===== src/rtl/bf_jump_table_builder_if.sv =====
// Program-read, jump-table-write and status signals between the bracket
// pre-scan block (master) and the memories/core controller (slave).
interface bf_jump_table_builder_if #(
    parameter int ADDR_W = 16
);
    logic              start;
    logic [ADDR_W-1:0] ix_addr;
    logic [7:0]        ix_data;
    logic              jt_we;
    logic [ADDR_W-1:0] jt_addr;
    logic [ADDR_W-1:0] jt_data;
    logic              busy;
    logic              done;
    logic [1:0]        err;
    logic [ADDR_W-1:0] pair_count;

    modport master (
        input  start, ix_data,
        output ix_addr, jt_we, jt_addr, jt_data, busy, done, err, pair_count
    );

    modport slave (
        output start, ix_data,
        input  ix_addr, jt_we, jt_addr, jt_data, busy, done, err, pair_count
    );
endinterface


===== src/rtl/bf_jump_table_builder.sv =====
// Scans program memory, matches [ ] with a stack and writes both jump targets per pair.
// start->done latency 2(N+1)+2P clocks; no backpressure, table writes are single-cycle strobes.
module bf_jump_table_builder #(
    parameter int ADDR_W = 16,
    parameter int DEPTH  = 32,
    parameter int SP_W   = 6
) (
    input  logic                          clk,
    input  logic                          rst,
    bf_jump_table_builder_if.master       bus
);
    localparam int IDX_W = $clog2(DEPTH);

    typedef enum logic [2:0] {
        S_IDLE, S_READ, S_CHECK, S_WR_OPEN, S_WR_CLOSE, S_DONE, S_ERROR
    } state_t;

    state_t            state_q, state_d;
    logic [ADDR_W-1:0] a_q, a_d;
    logic [ADDR_W-1:0] c_q, c_d;
    logic [ADDR_W-1:0] o_q, o_d;
    logic [SP_W-1:0]   sp_q, sp_d;
    logic [ADDR_W-1:0] ix_addr_q, ix_addr_d;
    logic              jt_we_q, jt_we_d;
    logic [ADDR_W-1:0] jt_addr_q, jt_addr_d;
    logic [ADDR_W-1:0] jt_data_q, jt_data_d;
    logic              busy_q, busy_d;
    logic              done_q, done_d;
    logic [1:0]        err_q, err_d;
    logic [ADDR_W-1:0] pair_count_q, pair_count_d;

    logic [ADDR_W-1:0] stack_q [DEPTH];
    logic              push;
    logic [IDX_W-1:0]  push_idx, pop_idx;
    logic              adv;
    logic              fin;
    logic [SP_W-1:0]   fin_sp;

    assign push_idx = sp_q[IDX_W-1:0];
    assign pop_idx  = IDX_W'(sp_q - 1'b1);

    always_comb begin
        state_d      = state_q;
        a_d          = a_q;
        c_d          = c_q;
        o_d          = o_q;
        sp_d         = sp_q;
        ix_addr_d    = ix_addr_q;
        jt_we_d      = 1'b0;
        jt_addr_d    = jt_addr_q;
        jt_data_d    = jt_data_q;
        busy_d       = busy_q;
        done_d       = done_q;
        err_d        = err_q;
        pair_count_d = pair_count_q;
        push         = 1'b0;
        adv          = 1'b0;
        fin          = 1'b0;
        fin_sp       = sp_q;

        case (state_q)
            S_IDLE, S_DONE, S_ERROR: begin
                if (bus.start) begin
                    a_d          = '0;
                    ix_addr_d    = '0;
                    sp_d         = '0;
                    done_d       = 1'b0;
                    err_d        = 2'd0;
                    pair_count_d = '0;
                    busy_d       = 1'b1;
                    state_d      = S_READ;
                end
            end
            S_READ: state_d = S_CHECK;
            S_CHECK: begin
                case (bus.ix_data)
                    8'h00: fin = 1'b1;
                    8'h5B: begin
                        if (sp_q == SP_W'(DEPTH)) begin
                            err_d   = 2'd2;
                            busy_d  = 1'b0;
                            state_d = S_ERROR;
                        end else begin
                            push = 1'b1;
                            sp_d = sp_q + 1'b1;
                            adv  = 1'b1;
                        end
                    end
                    8'h5D: begin
                        if (sp_q == '0) begin
                            err_d   = 2'd1;
                            busy_d  = 1'b0;
                            state_d = S_ERROR;
                        end else begin
                            sp_d      = sp_q - 1'b1;
                            o_d       = stack_q[pop_idx];
                            c_d       = a_q;
                            jt_we_d   = 1'b1;
                            jt_addr_d = stack_q[pop_idx];
                            jt_data_d = a_q;
                            state_d   = S_WR_OPEN;
                        end
                    end
                    default: adv = 1'b1;
                endcase
            end
            S_WR_OPEN: begin
                jt_we_d      = 1'b1;
                jt_addr_d    = c_q;
                jt_data_d    = o_q;
                pair_count_d = pair_count_q + 1'b1;
                state_d      = S_WR_CLOSE;
            end
            S_WR_CLOSE: adv = 1'b1;
            default: state_d = S_IDLE;
        endcase

        // The last address ends the scan as if a terminator followed it.
        if (adv) begin
            if (a_q == {ADDR_W{1'b1}}) begin
                fin    = 1'b1;
                fin_sp = sp_d;
            end else begin
                a_d       = a_q + 1'b1;
                ix_addr_d = a_q + 1'b1;
                state_d   = S_READ;
            end
        end

        if (fin) begin
            busy_d = 1'b0;
            if (fin_sp == '0) begin
                done_d  = 1'b1;
                state_d = S_DONE;
            end else begin
                err_d   = 2'd3;
                state_d = S_ERROR;
            end
        end
    end

    always_ff @(posedge clk or posedge rst) begin
        if (rst) begin
            state_q      <= S_IDLE;
            a_q          <= '0;
            c_q          <= '0;
            o_q          <= '0;
            sp_q         <= '0;
            ix_addr_q    <= '0;
            jt_we_q      <= 1'b0;
            jt_addr_q    <= '0;
            jt_data_q    <= '0;
            busy_q       <= 1'b0;
            done_q       <= 1'b0;
            err_q        <= 2'd0;
            pair_count_q <= '0;
        end else begin
            state_q      <= state_d;
            a_q          <= a_d;
            c_q          <= c_d;
            o_q          <= o_d;
            sp_q         <= sp_d;
            ix_addr_q    <= ix_addr_d;
            jt_we_q      <= jt_we_d;
            jt_addr_q    <= jt_addr_d;
            jt_data_q    <= jt_data_d;
            busy_q       <= busy_d;
            done_q       <= done_d;
            err_q        <= err_d;
            pair_count_q <= pair_count_d;
        end
    end

    // Stack contents need no reset: sp bounds which entries are live.
    always_ff @(posedge clk) begin
        if (push) stack_q[push_idx] <= a_q;
    end

    assign bus.ix_addr    = ix_addr_q;
    assign bus.jt_we      = jt_we_q;
    assign bus.jt_addr    = jt_addr_q;
    assign bus.jt_data    = jt_data_q;
    assign bus.busy       = busy_q;
    assign bus.done       = done_q;
    assign bus.err        = err_q;
    assign bus.pair_count = pair_count_q;
endmodule


===== src/flat_wrapper.sv =====
// flat-port wrapper written by rule: the top's interface ports become plain ports
module bf_jump_table_builder_flat 
#(
    parameter int ADDR_W = 16,
    parameter int DEPTH  = 32,
    parameter int SP_W   = 6
)
  (clk, rst, bus_start, bus_ix_data, bus_ix_addr, bus_jt_we, bus_jt_addr, bus_jt_data, bus_busy, bus_done, bus_err, bus_pair_count);
  bf_jump_table_builder_if #(.ADDR_W(ADDR_W)) bus_i ();
  input  logic clk;
  input  logic rst;
  input wire logic [$bits(bus_i.start)-1:0] bus_start;
  input wire logic [$bits(bus_i.ix_data)-1:0] bus_ix_data;
  output wire logic [$bits(bus_i.ix_addr)-1:0] bus_ix_addr;
  output wire logic [$bits(bus_i.jt_we)-1:0] bus_jt_we;
  output wire logic [$bits(bus_i.jt_addr)-1:0] bus_jt_addr;
  output wire logic [$bits(bus_i.jt_data)-1:0] bus_jt_data;
  output wire logic [$bits(bus_i.busy)-1:0] bus_busy;
  output wire logic [$bits(bus_i.done)-1:0] bus_done;
  output wire logic [$bits(bus_i.err)-1:0] bus_err;
  output wire logic [$bits(bus_i.pair_count)-1:0] bus_pair_count;
  assign bus_i.start = bus_start;
  assign bus_i.ix_data = bus_ix_data;
  assign bus_ix_addr = bus_i.ix_addr;
  assign bus_jt_we = bus_i.jt_we;
  assign bus_jt_addr = bus_i.jt_addr;
  assign bus_jt_data = bus_i.jt_data;
  assign bus_busy = bus_i.busy;
  assign bus_done = bus_i.done;
  assign bus_err = bus_i.err;
  assign bus_pair_count = bus_i.pair_count;
  bf_jump_table_builder #(.ADDR_W(ADDR_W), .DEPTH(DEPTH), .SP_W(SP_W)) u_core (.clk(clk), .rst(rst), .bus(bus_i));
endmodule

===== config.mk =====
export PLATFORM = asap7
export DESIGN_NAME = bf_jump_table_builder_flat
export DESIGN_NICKNAME = d
export VERILOG_FILES = /design/src/rtl/bf_jump_table_builder_if.sv /design/src/rtl/bf_jump_table_builder.sv /design/src/flat_wrapper.sv
export SDC_FILE = /design/constraint.sdc
export NUM_CORES = 1
export LEC_CHECK = 0
export BUFFER_PORTS_ARGS = -buffer_cell BUFx2_ASAP7_75t_R
export CAP_MARGIN = 20
export CORE_UTILIZATION = 57
export CORNER = TC
export DETAILED_ROUTE_END_ITERATION = 10
export PLACE_DENSITY = 0.77
export SLEW_MARGIN = 20
export SYNTH_ARGS = -nofsm -noshare
export SYNTH_HDL_FRONTEND = slang
export SYNTH_SLANG_ARGS = --single-unit

===== constraint.sdc =====
# times in ps, capacitances in fF
create_clock -name clk -period 380 [get_ports clk]
set_clock_uncertainty 10 [all_clocks]
set_input_delay 76 -clock clk [delete_from_list [all_inputs] [get_ports clk]]
set_output_delay 76 -clock clk [all_outputs]
set_load 2 [all_outputs]

==> results.yml, run 1 <==
yosys:
  avgSynthCellArea_sq_um: 0.1289
  synth_top_area_cell: "DFFHQNx1"
  synth_xor_area_share_pct: 0.5215
  synth.area.top_cells: "DFFHQNx1 (32%), DFFASRHQNx1 (10%), AOI21x1 (9.9%)"
  yosysUniqueCellTypes: 36
  synth-adder-area-share_pct: 0.02845
  netlist_instances: 3580
  ys_warn_count: 1
  syn_area_sq_um: 461.3
  synth_comb_area_leader: "compound AO/OA/AOI/OAI gates"
  synth-compound-area-share_pct: 25.55
  ys_seq_area_share_pct: 42.72
  ys_seq_elements: 638
  synth-simple-area-share_pct: 22.55
  synth_top_cell_area_share_pct: 32.37
clocking:
  clk_path_buf_depth: 3
  clock_sinks: 638
  clockRootBuffer: "BUFx8"
  htreeDepth: 2
  cts_buffers: 35
  clk_latency_ps: 96
  cts_tree: "done"
  path_clk_slew_ps: 22
critical_path:
  critPathMostFrequentCell: "OA211x2"
  cp_cell_sequence: "BUFx6f -> BUFx24 -> NAND2x1 -> OA211x2 -> AO21x1 -> OA211x2 -> OR3x1 -> AND3x1 -> AO221x1"
  critPathSlowestCell: "DFFASRHQNx1"
  end_kind: "flop"
  crit_fanout: 78
  r2r-start: "u_core.sp_q[1]"
  cp-endpoint: "u_core.bus.jt_addr[10]"
  critPathLaunch: "u_core.sp_q[1]"
  path_class: "flop to flop"
  reg2regPathDepth: 9
  cp-start-kind: "flop"
  slowest_delay_ps: 66
  r2r_setup_slack_ps: -32
  r2r-end: "u_core.bus.jt_addr[10]"
  cp_data_required_time_ps: 441
  arrival_ps: 473
placement:
  post-place-ws_ps: -11.21
  io_buffers: 79
  place_congestion: 0.6177
  dp_hpwl_um: 7089
  place_inst: 3951
detailed_routing:
  wl_per_cell_um: 2.683
  ant_nets: 0
  drc: 0
  via_count: 32801
  totalWireLength_um: 10860
  drtIter0Drc: 978
  dr_wl_m3_um: 5357
  via_per_inst: 8.101
  first_pass_iters: 4
  wl_m2_um: 3762
  m4_length_um: 1492
run_status:
  violations: "setup timing"
  status: "finished with violations"
timing:
  report.final.slew_viol_count: 0
  setup_viol: 48
  final.setup.worst_slack_ps: -32.19
  rsz0062_at_grt: "true"
  slew_headroom_pct: 32.74
  fmax_ghz: 2.426
  finalHoldViolations: 0
  fin_crit_ps: 412.2
  period_share_pct: 108.5
  worst_slew_pin_slew_ps: 215.2
cells_and_area:
  nets: 3772
  layout-drive-gt1-share_pct: 32.67
  layout_common_cells: "DFFHQNx1 (512), AOI21x1 (392), INVx1 (376), NAND2x1 (372), AND2x2 (300)"
  final_cells: 4049
  final_common_cell: "DFFHQNx1"
  syn2layout_area_growth_pct: 9.965
  diodes: 0
power:
  power.density_nw_per_um2: 9893
  ir_worst_vdd_mv: 6.840
  power.switching_mw: 1.731
  p_int_mw: 3.287
  seqPwrFrac_pct: 39.6
  combPwrFrac_pct: 30.4
  clockPowerShare_pct: 30.0
  power.leakage_nw: 567.2
  switching_share_pct: 34.49
die:
  io_pins: 80
  rows: 105
  coreArea_sq_um: 805.3
  fp.dieArea_sq_um: 927.1
  die_h_um: 30.45
  die_w_um: 30.45
  start_util_pct: 57.29
global_routing:
  grt_max_degree: 84
  grt-ovfl-total: 0
  grt_pass1_vias: 28154
  globalRouteTotalUtil_pct: 13.72
  grt_pass1_wl_um: 16030
hold_path:
  hp-class: "input port to asynchronous set/reset pin"
run:
  cap_violations: 0
==> synthesized netlist by cell type <==
master / number
XOR2x2: 2
OR5x1: 3
AO21x1: 124
DFFASRHQNx1: 126
AO31x2: 2
AO221x1: 16
XNOR2x2: 13
NAND3x1: 2
BUFx2: 315
OA21x2: 169
NOR2x1: 48
DFFHQNx1: 512
OA31x2: 1
AO211x2: 1
OA22x2: 15
OR3x1: 162
AO32x1: 9
INVx1: 378
AND4x1: 13
AND5x1: 2
NAND2x1: 413
BUFx3: 3
OA211x2: 261
OA221x2: 1
AO21x2: 4
MAJx2: 1
TIEHIx1: 1
OR4x1: 14
OAI21x1: 53
AND2x2: 303
AOI22x1: 1
AOI21x1: 392
NOR3x1: 3
AND3x1: 204
AO22x1: 1
OR2x2: 12
==> worst max-delay path, delay by kind of cell, from the launching register on <==
family	cells	cell delay, ps
flops	1	66
compound gates	4	110
simple gates	3	85
buf+inv	2	70
==> flip-flops by register name, indices dropped and copies added, names as in the netlist, 3 cells and up <==
name and cells:
u_core.a_q 16, u_core.stack_q 512, u_core.c_q 16, u_core.o_q 16
u_core.sp_q 6, u_core.bus.jt_data 16, u_core.bus.ix_addr 16, u_core.state_q 3
u_core.bus.pair_count 16, u_core.bus.jt_addr 16
==> kinds of logic (layout without fill, tap and decap cells) <==
logic type / after synthesis / count (layout)
AND/OR/NAND/NOR: 1179 / 1180
AO/OA/AOI/OAI: 1050 / 1050
buffers and inverters: 696 / 775
flip-flops: 638 / 638
XOR/XNOR: 15 / 16
adder cells (fa/ha/maj): 1 / 1
other: 1 / 126
==> worst min path at each step <==
stage                          start                       end  slack [ps]  depth (start not counted)
4_1_cts                          rst  u_core.bus.pair_count[3]           3                          3
3_3_place_gp   u_core.stack_q[14][6]     u_core.stack_q[14][6]          42                          1
3_5_place_dp   u_core.stack_q[14][0]     u_core.stack_q[14][0]          43                          1
2_1_floorplan   u_core.stack_q[2][0]      u_core.stack_q[2][0]          42                          1
6_report                         rst  u_core.bus.pair_count[2]           3                          3
5_1_grt                          rst  u_core.bus.pair_count[3]         0.2                          3
==> per-layer routing <==
metal  track usage (%)  part of all wire [%]
M7                   0                     0
M3               28.24                    49
M4               3.022                    14
M5               2.196                   2.2
M2               33.35                    35
M6                   0                 0.055
==> stage by stage <==
| stage | utilization (%) | hold slack, ps | power (mW) | TNS (ps) | instance area (sq um) |
|---|---|---|---|---|---|
| finish | 62.99 | 3.159 | 5.019 | -662.5 | 507.3 |
| detailed placement | 60.14 | 43.06 | 3.501 | -1252 | 484.3 |
| floorplan | - | 41.52 | 3.176 | -3180 | 471.5 |
| CTS | 62.44 | 2.666 | 4.997 | -97.31 | 502.8 |
| global placement | 60.14 | 42.48 | 3.495 | -383.2 | 484.3 |
| global route | 62.99 | 0.1532 | 5.125 | -879.8 | 507.3 |
==> power groups by stage <==
stage / logic, mW / registers, mW / clock network (mW)
after CTS: 1.50 / 1.99 / 1.50
after global placement: 1.44 / 2.05 / 0
final: 1.53 / 1.99 / 1.50
after floorplan: 1.13 / 2.05 / 0
after global routing: 1.58 / 1.99 / 1.56
after detailed placement: 1.45 / 2.05 / 0
==> cell type report <==
type / count / area (sq um)
tie: 126 / 5.511
inverter: 378 / 16.59
clock inverter: 8 / 0.6269
multi-input combinational: 2247 / 228.0
sequential: 638 / 197.1
timing repair buffer: 335 / 37.38
tap: 263 / 7.669
clock buffer: 54 / 14.38
fill: 4130 / 298.0
==> what timing repair did <==
item / CTS / global route
pin swaps: 16 / 40
gates resized for setup: 30 / 44
setup buffers: 13 / 13
hold buffers: 1 / 0
setup endpoints to repair: 285 / 251
hold endpoints to repair: 31 / 0
gates cloned: 6 / 6
No activity file was read; power rests on OpenSTA's default activity.
==> run 2, diff against run 1 <==
--- a/config.mk
+++ b/config.mk
@@ -7,11 +7,12 @@
 export LEC_CHECK = 0
 export BUFFER_PORTS_ARGS = -buffer_cell BUFx2_ASAP7_75t_R
 export CAP_MARGIN = 20
-export CORE_UTILIZATION = 57
+export CORE_UTILIZATION = 65
 export CORNER = TC
 export DETAILED_ROUTE_END_ITERATION = 10
-export PLACE_DENSITY = 0.77
+export PLACE_DENSITY = 0.83
 export SLEW_MARGIN = 20
 export SYNTH_ARGS = -nofsm -noshare
 export SYNTH_HDL_FRONTEND = slang
 export SYNTH_SLANG_ARGS = --single-unit
+export TNS_END_PERCENT = 1
==> constraint.sdc (replaced) <==
# times in ps, capacitances in fF
create_clock -name clk -period 525 [get_ports clk]
set_clock_uncertainty 10 [all_clocks]
set_input_delay 105 -clock clk [delete_from_list [all_inputs] [get_ports clk]]
set_output_delay 105 -clock clk [all_outputs]
set_load 2 [all_outputs]
==> run 2 against run 1 <==
  * The flow now finishes without violations
  * Utilization up 5.5 points
  * Clock power down 27%
  * First-iteration DRC count down 0.61%
  * Die area down 12%
  * Combinational power down 35%
  * Register-to-register slack better by 68 ps
  * Flip-flop and latch count unchanged
  * Sequential power down 28%
  * Sequential share of layout area up 2.1 points
  * Hold slack better by 19 ps
  * Critical endpoint is now u_core.bus.jt_addr[14]
==> results.yml, run 2 (synthesized netlist as in run 1, its figures left out) <==
run_status:
  status: "completed"
timing:
  setup_viol: 0
  fmax_ghz: 2.044
  setup-tns-final_ps: 0
  report.final.slew_viol_count: 0
  finalHoldViolations: 0
  rsz0062_at_grt: "false"
  period_share_pct: 93.19
  worst_slew_pin_slew_ps: 220.2
  fin_crit_ps: 489.2
  slew_headroom_pct: 31.18
cells_and_area:
  nets: 3596
  stdcell_area_sq_um: 481.2
  largest_register_ffs: 512
  layout_common_cells: "DFFHQNx1 (512), NAND2x1 (413), AOI21x1 (392), INVx1 (376), AND2x2 (303)"
  n_fill_cell: 3456
  layout-drive-gt1-share_pct: 28.04
  largest-register: "u_core.stack_q"
  final_common_cell: "DFFHQNx1"
  diodes: 0
  syn2layout_area_growth_pct: 4.320
detailed_routing:
  wl_per_cell_um: 2.731
  m4_length_um: 1556
  wl_m2_um: 3288
  totalWireLength_um: 10540
  dr_wl_m3_um: 5425
  drc: 0
  via_count: 32292
  ant_nets: 0
  drtIter0Drc: 972
  first_pass_iters: 6
  dr.max_layer_used: "M6"
  via_per_inst: 8.368
critical_path:
  path_class: "flop to flop"
  r2r-start: "u_core.sp_q[0]"
  crit_fanout: 79
  cp-endpoint: "u_core.bus.jt_addr[14]"
  cp-start-kind: "flop"
  r2r-end: "u_core.bus.jt_addr[14]"
  critPathLaunch: "u_core.sp_q[0]"
  arrival_ps: 567
  reg2regPathDepth: 8
  r2r_setup_slack_ps: 36
  end_kind: "flop"
  cp_data_required_time_ps: 602
placement:
  dp_hpwl_um: 6828
  io_buffers: 79
  place_congestion: 0.6219
  place_area_sq_um: 464.6
clocking:
  cts_tree: "done"
  clockRootBuffer: "BUFx8"
  htreeDepth: 2
  ctsResizeCount: 0
  path_clk_slew_ps: 19
  ctsHoldBuffers: 0
  cts_setup_buffers: 0
  clk_latency_ps: 99
  cts_buffers: 36
  clk_path_buf_depth: 3
  clock_sinks: 638
run:
  cap_violations: 0
die:
  die_w_um: 28.64
  io_pins: 80
  coreArea_sq_um: 703.0
  die_h_um: 28.64
  rows: 98
  start_util_pct: 65.62
  fp.dieArea_sq_um: 820.2
hold_path:
  hp-class: "input port to asynchronous set/reset pin"
global_routing:
  globalRouteTotalUtil_pct: 14.99
  grt_max_degree: 132
  grt_pass1_vias: 28591
  grt-ovfl-total: 0
  grt_pass1_wl_um: 15790
power:
  power.total_mw: 3.516
  power.leakage_nw: 505.1
  power.density_nw_per_um2: 7307
  ir_worst_vdd_mv: 6.313
## run 2: changes by cell type in the layout (fill, tap and decap cells not counted), sizes merged
cell | before | now
NOR2 | 49 | 48
BUF | 389 | 212
CKINVDC | 0 | 1
INV | 386 | 391
XNOR2 | 14 | 13
## run 2: final cells by class
type                            instances  area [sq um]  area share [%]
Sequential cell                       638         197.1           40.95
Tap cell                              246         7.173           1.491
Multi-Input combinational cell       2245         224.4           46.64
Clock inverter                         14         1.750          0.3636
Tie cell                              126         5.511           1.145
Clock buffer                           52         13.53           2.812
Inverter                              378         16.59           3.448
Timing Repair Buffer                  160         15.18           3.154
## run 2: worst max-delay path, stage by stage (launching register included)
cell and delay [ps]:
DFFASRHQNx1 83, BUFx3 40, BUFx3 67, OA211x2 86, OR3x1 42, AND3x1 27
OR3x1 30, AND3x1 27, AO221x1 35
## run 2: power by group
group | switching [mW] | leakage [nW] | internal (mW) | total [mW]
combinational | 0.677 | 355 | 0.310 | 0.987
clock | 0.532 | 22.9 | 0.555 | 1.09
sequential | 0.0355 | 127 | 1.41 | 1.44
## run 2: metal layers
metal,up-vias,track usage (%)
M1,11778,-
M5,6,2.601
M6,0,0
M7,-,0
M3,2546,32.21
M2,17714,34.31
M4,248,3.743
## run 2: through the flow
step                      setup slack [ps]  hold slack (ps)  utilization [%]  instances
final                                35.77            22.11            68.45       3859
after global routing                 31.42            26.61            68.45       3859
after CTS                            49.41            34.85            68.27       3856
after detailed placement             39.77            43.09            66.09       3790
after global placement               46.03            42.53            66.09       3790
after floorplan                      68.59            41.53                -       3705
## run 2: worst min-delay path by stage
stage	slack (ps)	from	depth (start not counted)	endpoint
floorplan	42	u_core.stack_q[10][1]	1	u_core.stack_q[10][1]
global placement	43	u_core.stack_q[26][5]	1	u_core.stack_q[26][5]
detailed placement	43	u_core.stack_q[2][11]	1	u_core.stack_q[2][11]
CTS	35	rst	2	u_core.bus.pair_count[14]
global route	27	rst	2	u_core.bus.jt_addr[5]
finish	22	rst	2	u_core.bus.jt_addr[5]
==> run 3, diff against run 2 <==
--- a/config.mk
+++ b/config.mk
@@ -11,6 +11,7 @@
 export CORNER = TC
 export DETAILED_ROUTE_END_ITERATION = 10
 export PLACE_DENSITY = 0.83
+export REMOVE_ABC_BUFFERS = 1
 export SLEW_MARGIN = 20
 export SYNTH_ARGS = -nofsm -noshare
 export SYNTH_HDL_FRONTEND = slang
==> run 3 against run 2 <==
  * Flip-flop and latch count is the same
  * Global-route usage fell by 0.081 points
  * Critical endpoint is now u_core.bus.jt_addr[6]
  * Final area is essentially flat
  * Register-to-register slack got worse by 57 ps
  * Sequential share of layout area is essentially flat
  * Worst setup slack worse by 57 ps
  * The run now ends with slew limit, setup timing unresolved
==> results.yml, run 3 (synthesized netlist as in run 1, its figures left out) <==
cells_and_area:
  final_common_cell: "DFFHQNx1"
  largest-register: "u_core.stack_q"
  syn2layout_area_growth_pct: 4.279
  largest_register_ffs: 512
  nets: 3596
  layout_common_cells: "DFFHQNx1 (512), NAND2x1 (413), AOI21x1 (392), INVx1 (376), AND2x2 (303)"
  diodes: 0
  layout-drive-gt1-share_pct: 28.00
  n_fill_cell: 3431
detailed_routing:
  dr_wl_m3_um: 5400
  drtIter0Drc: 967
  wl_per_cell_um: 2.734
  via_count: 32457
  ant_nets: 0
  via_per_inst: 8.415
  drc: 0
  first_pass_iters: 4
  wl_m2_um: 3372
  totalWireLength_um: 10550
  m4_length_um: 1521
power:
  ir_worst_vdd_mv: 6.556
  power.leakage_nw: 503.7
  power.density_nw_per_um2: 7378
  power.total_mw: 3.549
die:
  die_w_um: 28.64
  start_util_pct: 65.62
  fp.dieArea_sq_um: 820.2
  io_pins: 80
  die_h_um: 28.64
  coreArea_sq_um: 703.0
  rows: 98
clocking:
  clk_latency_ps: 96
  cts_tree: "done"
  path_clk_slew_ps: 17
  clockRootBuffer: "BUFx8"
  htreeDepth: 2
  cts_setup_buffers: 0
  cts_buffers: 36
  clock_sinks: 638
  ctsResizeCount: 0
  clk_path_buf_depth: 3
  ctsHoldBuffers: 0
critical_path:
  critPathSlowestCell: "DFFASRHQNx1"
  worstPathBufferInverterCount: 2
  path_class: "flop to flop"
  cp-start-kind: "flop"
  critPathMostFrequentCell: "AO21x1"
  arrival_ps: 618
  end_kind: "flop"
  critPathTopFamily: "compound AO/OA/AOI/OAI gates"
  crit_fanout: 117
  cp_data_required_time_ps: 597
  cp_cell_sequence: "BUFx3 -> BUFx6f -> NOR2x1 -> AO21x1 -> AO21x1 -> OA211x2 -> OR3x1 -> AND3x1 -> AO221x1"
  slowest_delay_ps: 75
  r2r_setup_slack_ps: -21
placement:
  post-place-ws_ps: 32.38
  dp_hpwl_um: 6784
  place_congestion: 0.6180
  io_buffers: 79
run_status:
  status: "finished with violations"
  violations: "slew limit, setup timing"
global_routing:
  grt_pass1_vias: 28443
  grt_max_degree: 118
  globalRouteTotalUtil_pct: 14.91
  grt_pass1_wl_um: 15810
  grt-ovfl-total: 0
timing:
  slew_headroom_pct: -1.291
  fmax_ghz: 1.831
  final.setup.worst_slack_ps: -21.30
  finalHoldViolations: 0
  setup_viol: 14
  report.final.slew_viol_count: 18
  rsz0062_at_grt: "false"
  fin_crit_ps: 546.3
  period_share_pct: 104.1
  worst_slew_pin_slew_ps: 324.1
hold_path:
  hp-class: "input port to asynchronous set/reset pin"
run:
  cap_violations: 0
[run 3: area by class of cell]
| class | count | area (sq um) | area share, % |
|---|---|---|---|
| Multi-Input combinational cell | 2245 | 224.4 | 46.66 |
| Sequential cell | 638 | 197.1 | 40.97 |
| Inverter | 378 | 16.59 | 3.449 |
| Clock buffer | 56 | 14.99 | 3.116 |
| Timing Repair Buffer | 160 | 14.42 | 2.998 |
| Tap cell | 246 | 7.173 | 1.491 |
| Tie cell | 126 | 5.511 | 1.146 |
| Clock inverter | 8 | 0.8602 | 0.1788 |
[run 3: report_power, final]
| group | total, mW | internal [mW] | switching [mW] |
|---|---|---|---|
| clock | 1.12 | 0.607 | 0.514 |
| combinational | 0.985 | 0.305 | 0.681 |
| sequential | 1.44 | 1.41 | 0.0361 |
| total | 3.55 | 2.32 | 1.23 |
[run 3: path summary, 6_finish.rpt]
kind,cells after the start,start,endpoint
max in group asynchronous,3,rst,u_core.c_q[7]
max,9,u_core.sp_q[1],u_core.bus.jt_addr[6]
max reg2reg,9,u_core.sp_q[1],u_core.bus.jt_addr[6]
min in group clk,1,u_core.stack_q[14][12],u_core.stack_q[14][12]
min,2,rst,u_core.bus.jt_we
min reg2reg,1,u_core.stack_q[14][12],u_core.stack_q[14][12]
[run 3: worst register-to-register path, stage by stage, from the launching register on]
cell and delay [ps]:
DFFASRHQNx1 75, BUFx3 52, BUFx6f 65, NOR2x1 140, AO21x1 33, AO21x1 27, OA211x2 40, OR3x1 32
AND3x1 23, AO221x1 35
[run 3: per-stage QoR]
step           instances  TNS (ps)  instance area (sq um)  utilization, %  hold WS, ps
3_5_place_dp        3793         0                  465.2           66.17        43.13
5_1_grt             3857         0                  481.0           68.43        27.26
3_3_place_gp        3793         0                  465.2           66.17        42.57
6_report            3857    -125.0                  481.0           68.43        28.66
4_1_cts             3857         0                  481.0           68.43        29.11
2_1_floorplan       3387  -1132380                  443.5               -        41.55
[run 3: layer usage]
| layer | GRT usage [%] | up-vias | share of wire, % |
|---|---|---|---|
| M7 | 0 | - | 0 |
| M6 | 0 | 0 | 0.076 |
| M5 | 2.437 | 6 | 2.3 |
| M4 | 3.594 | 257 | 14 |
| M3 | 31.52 | 2672 | 51 |
| M2 | 34.99 | 17746 | 32 |
| M1 | - | 11776 | - |
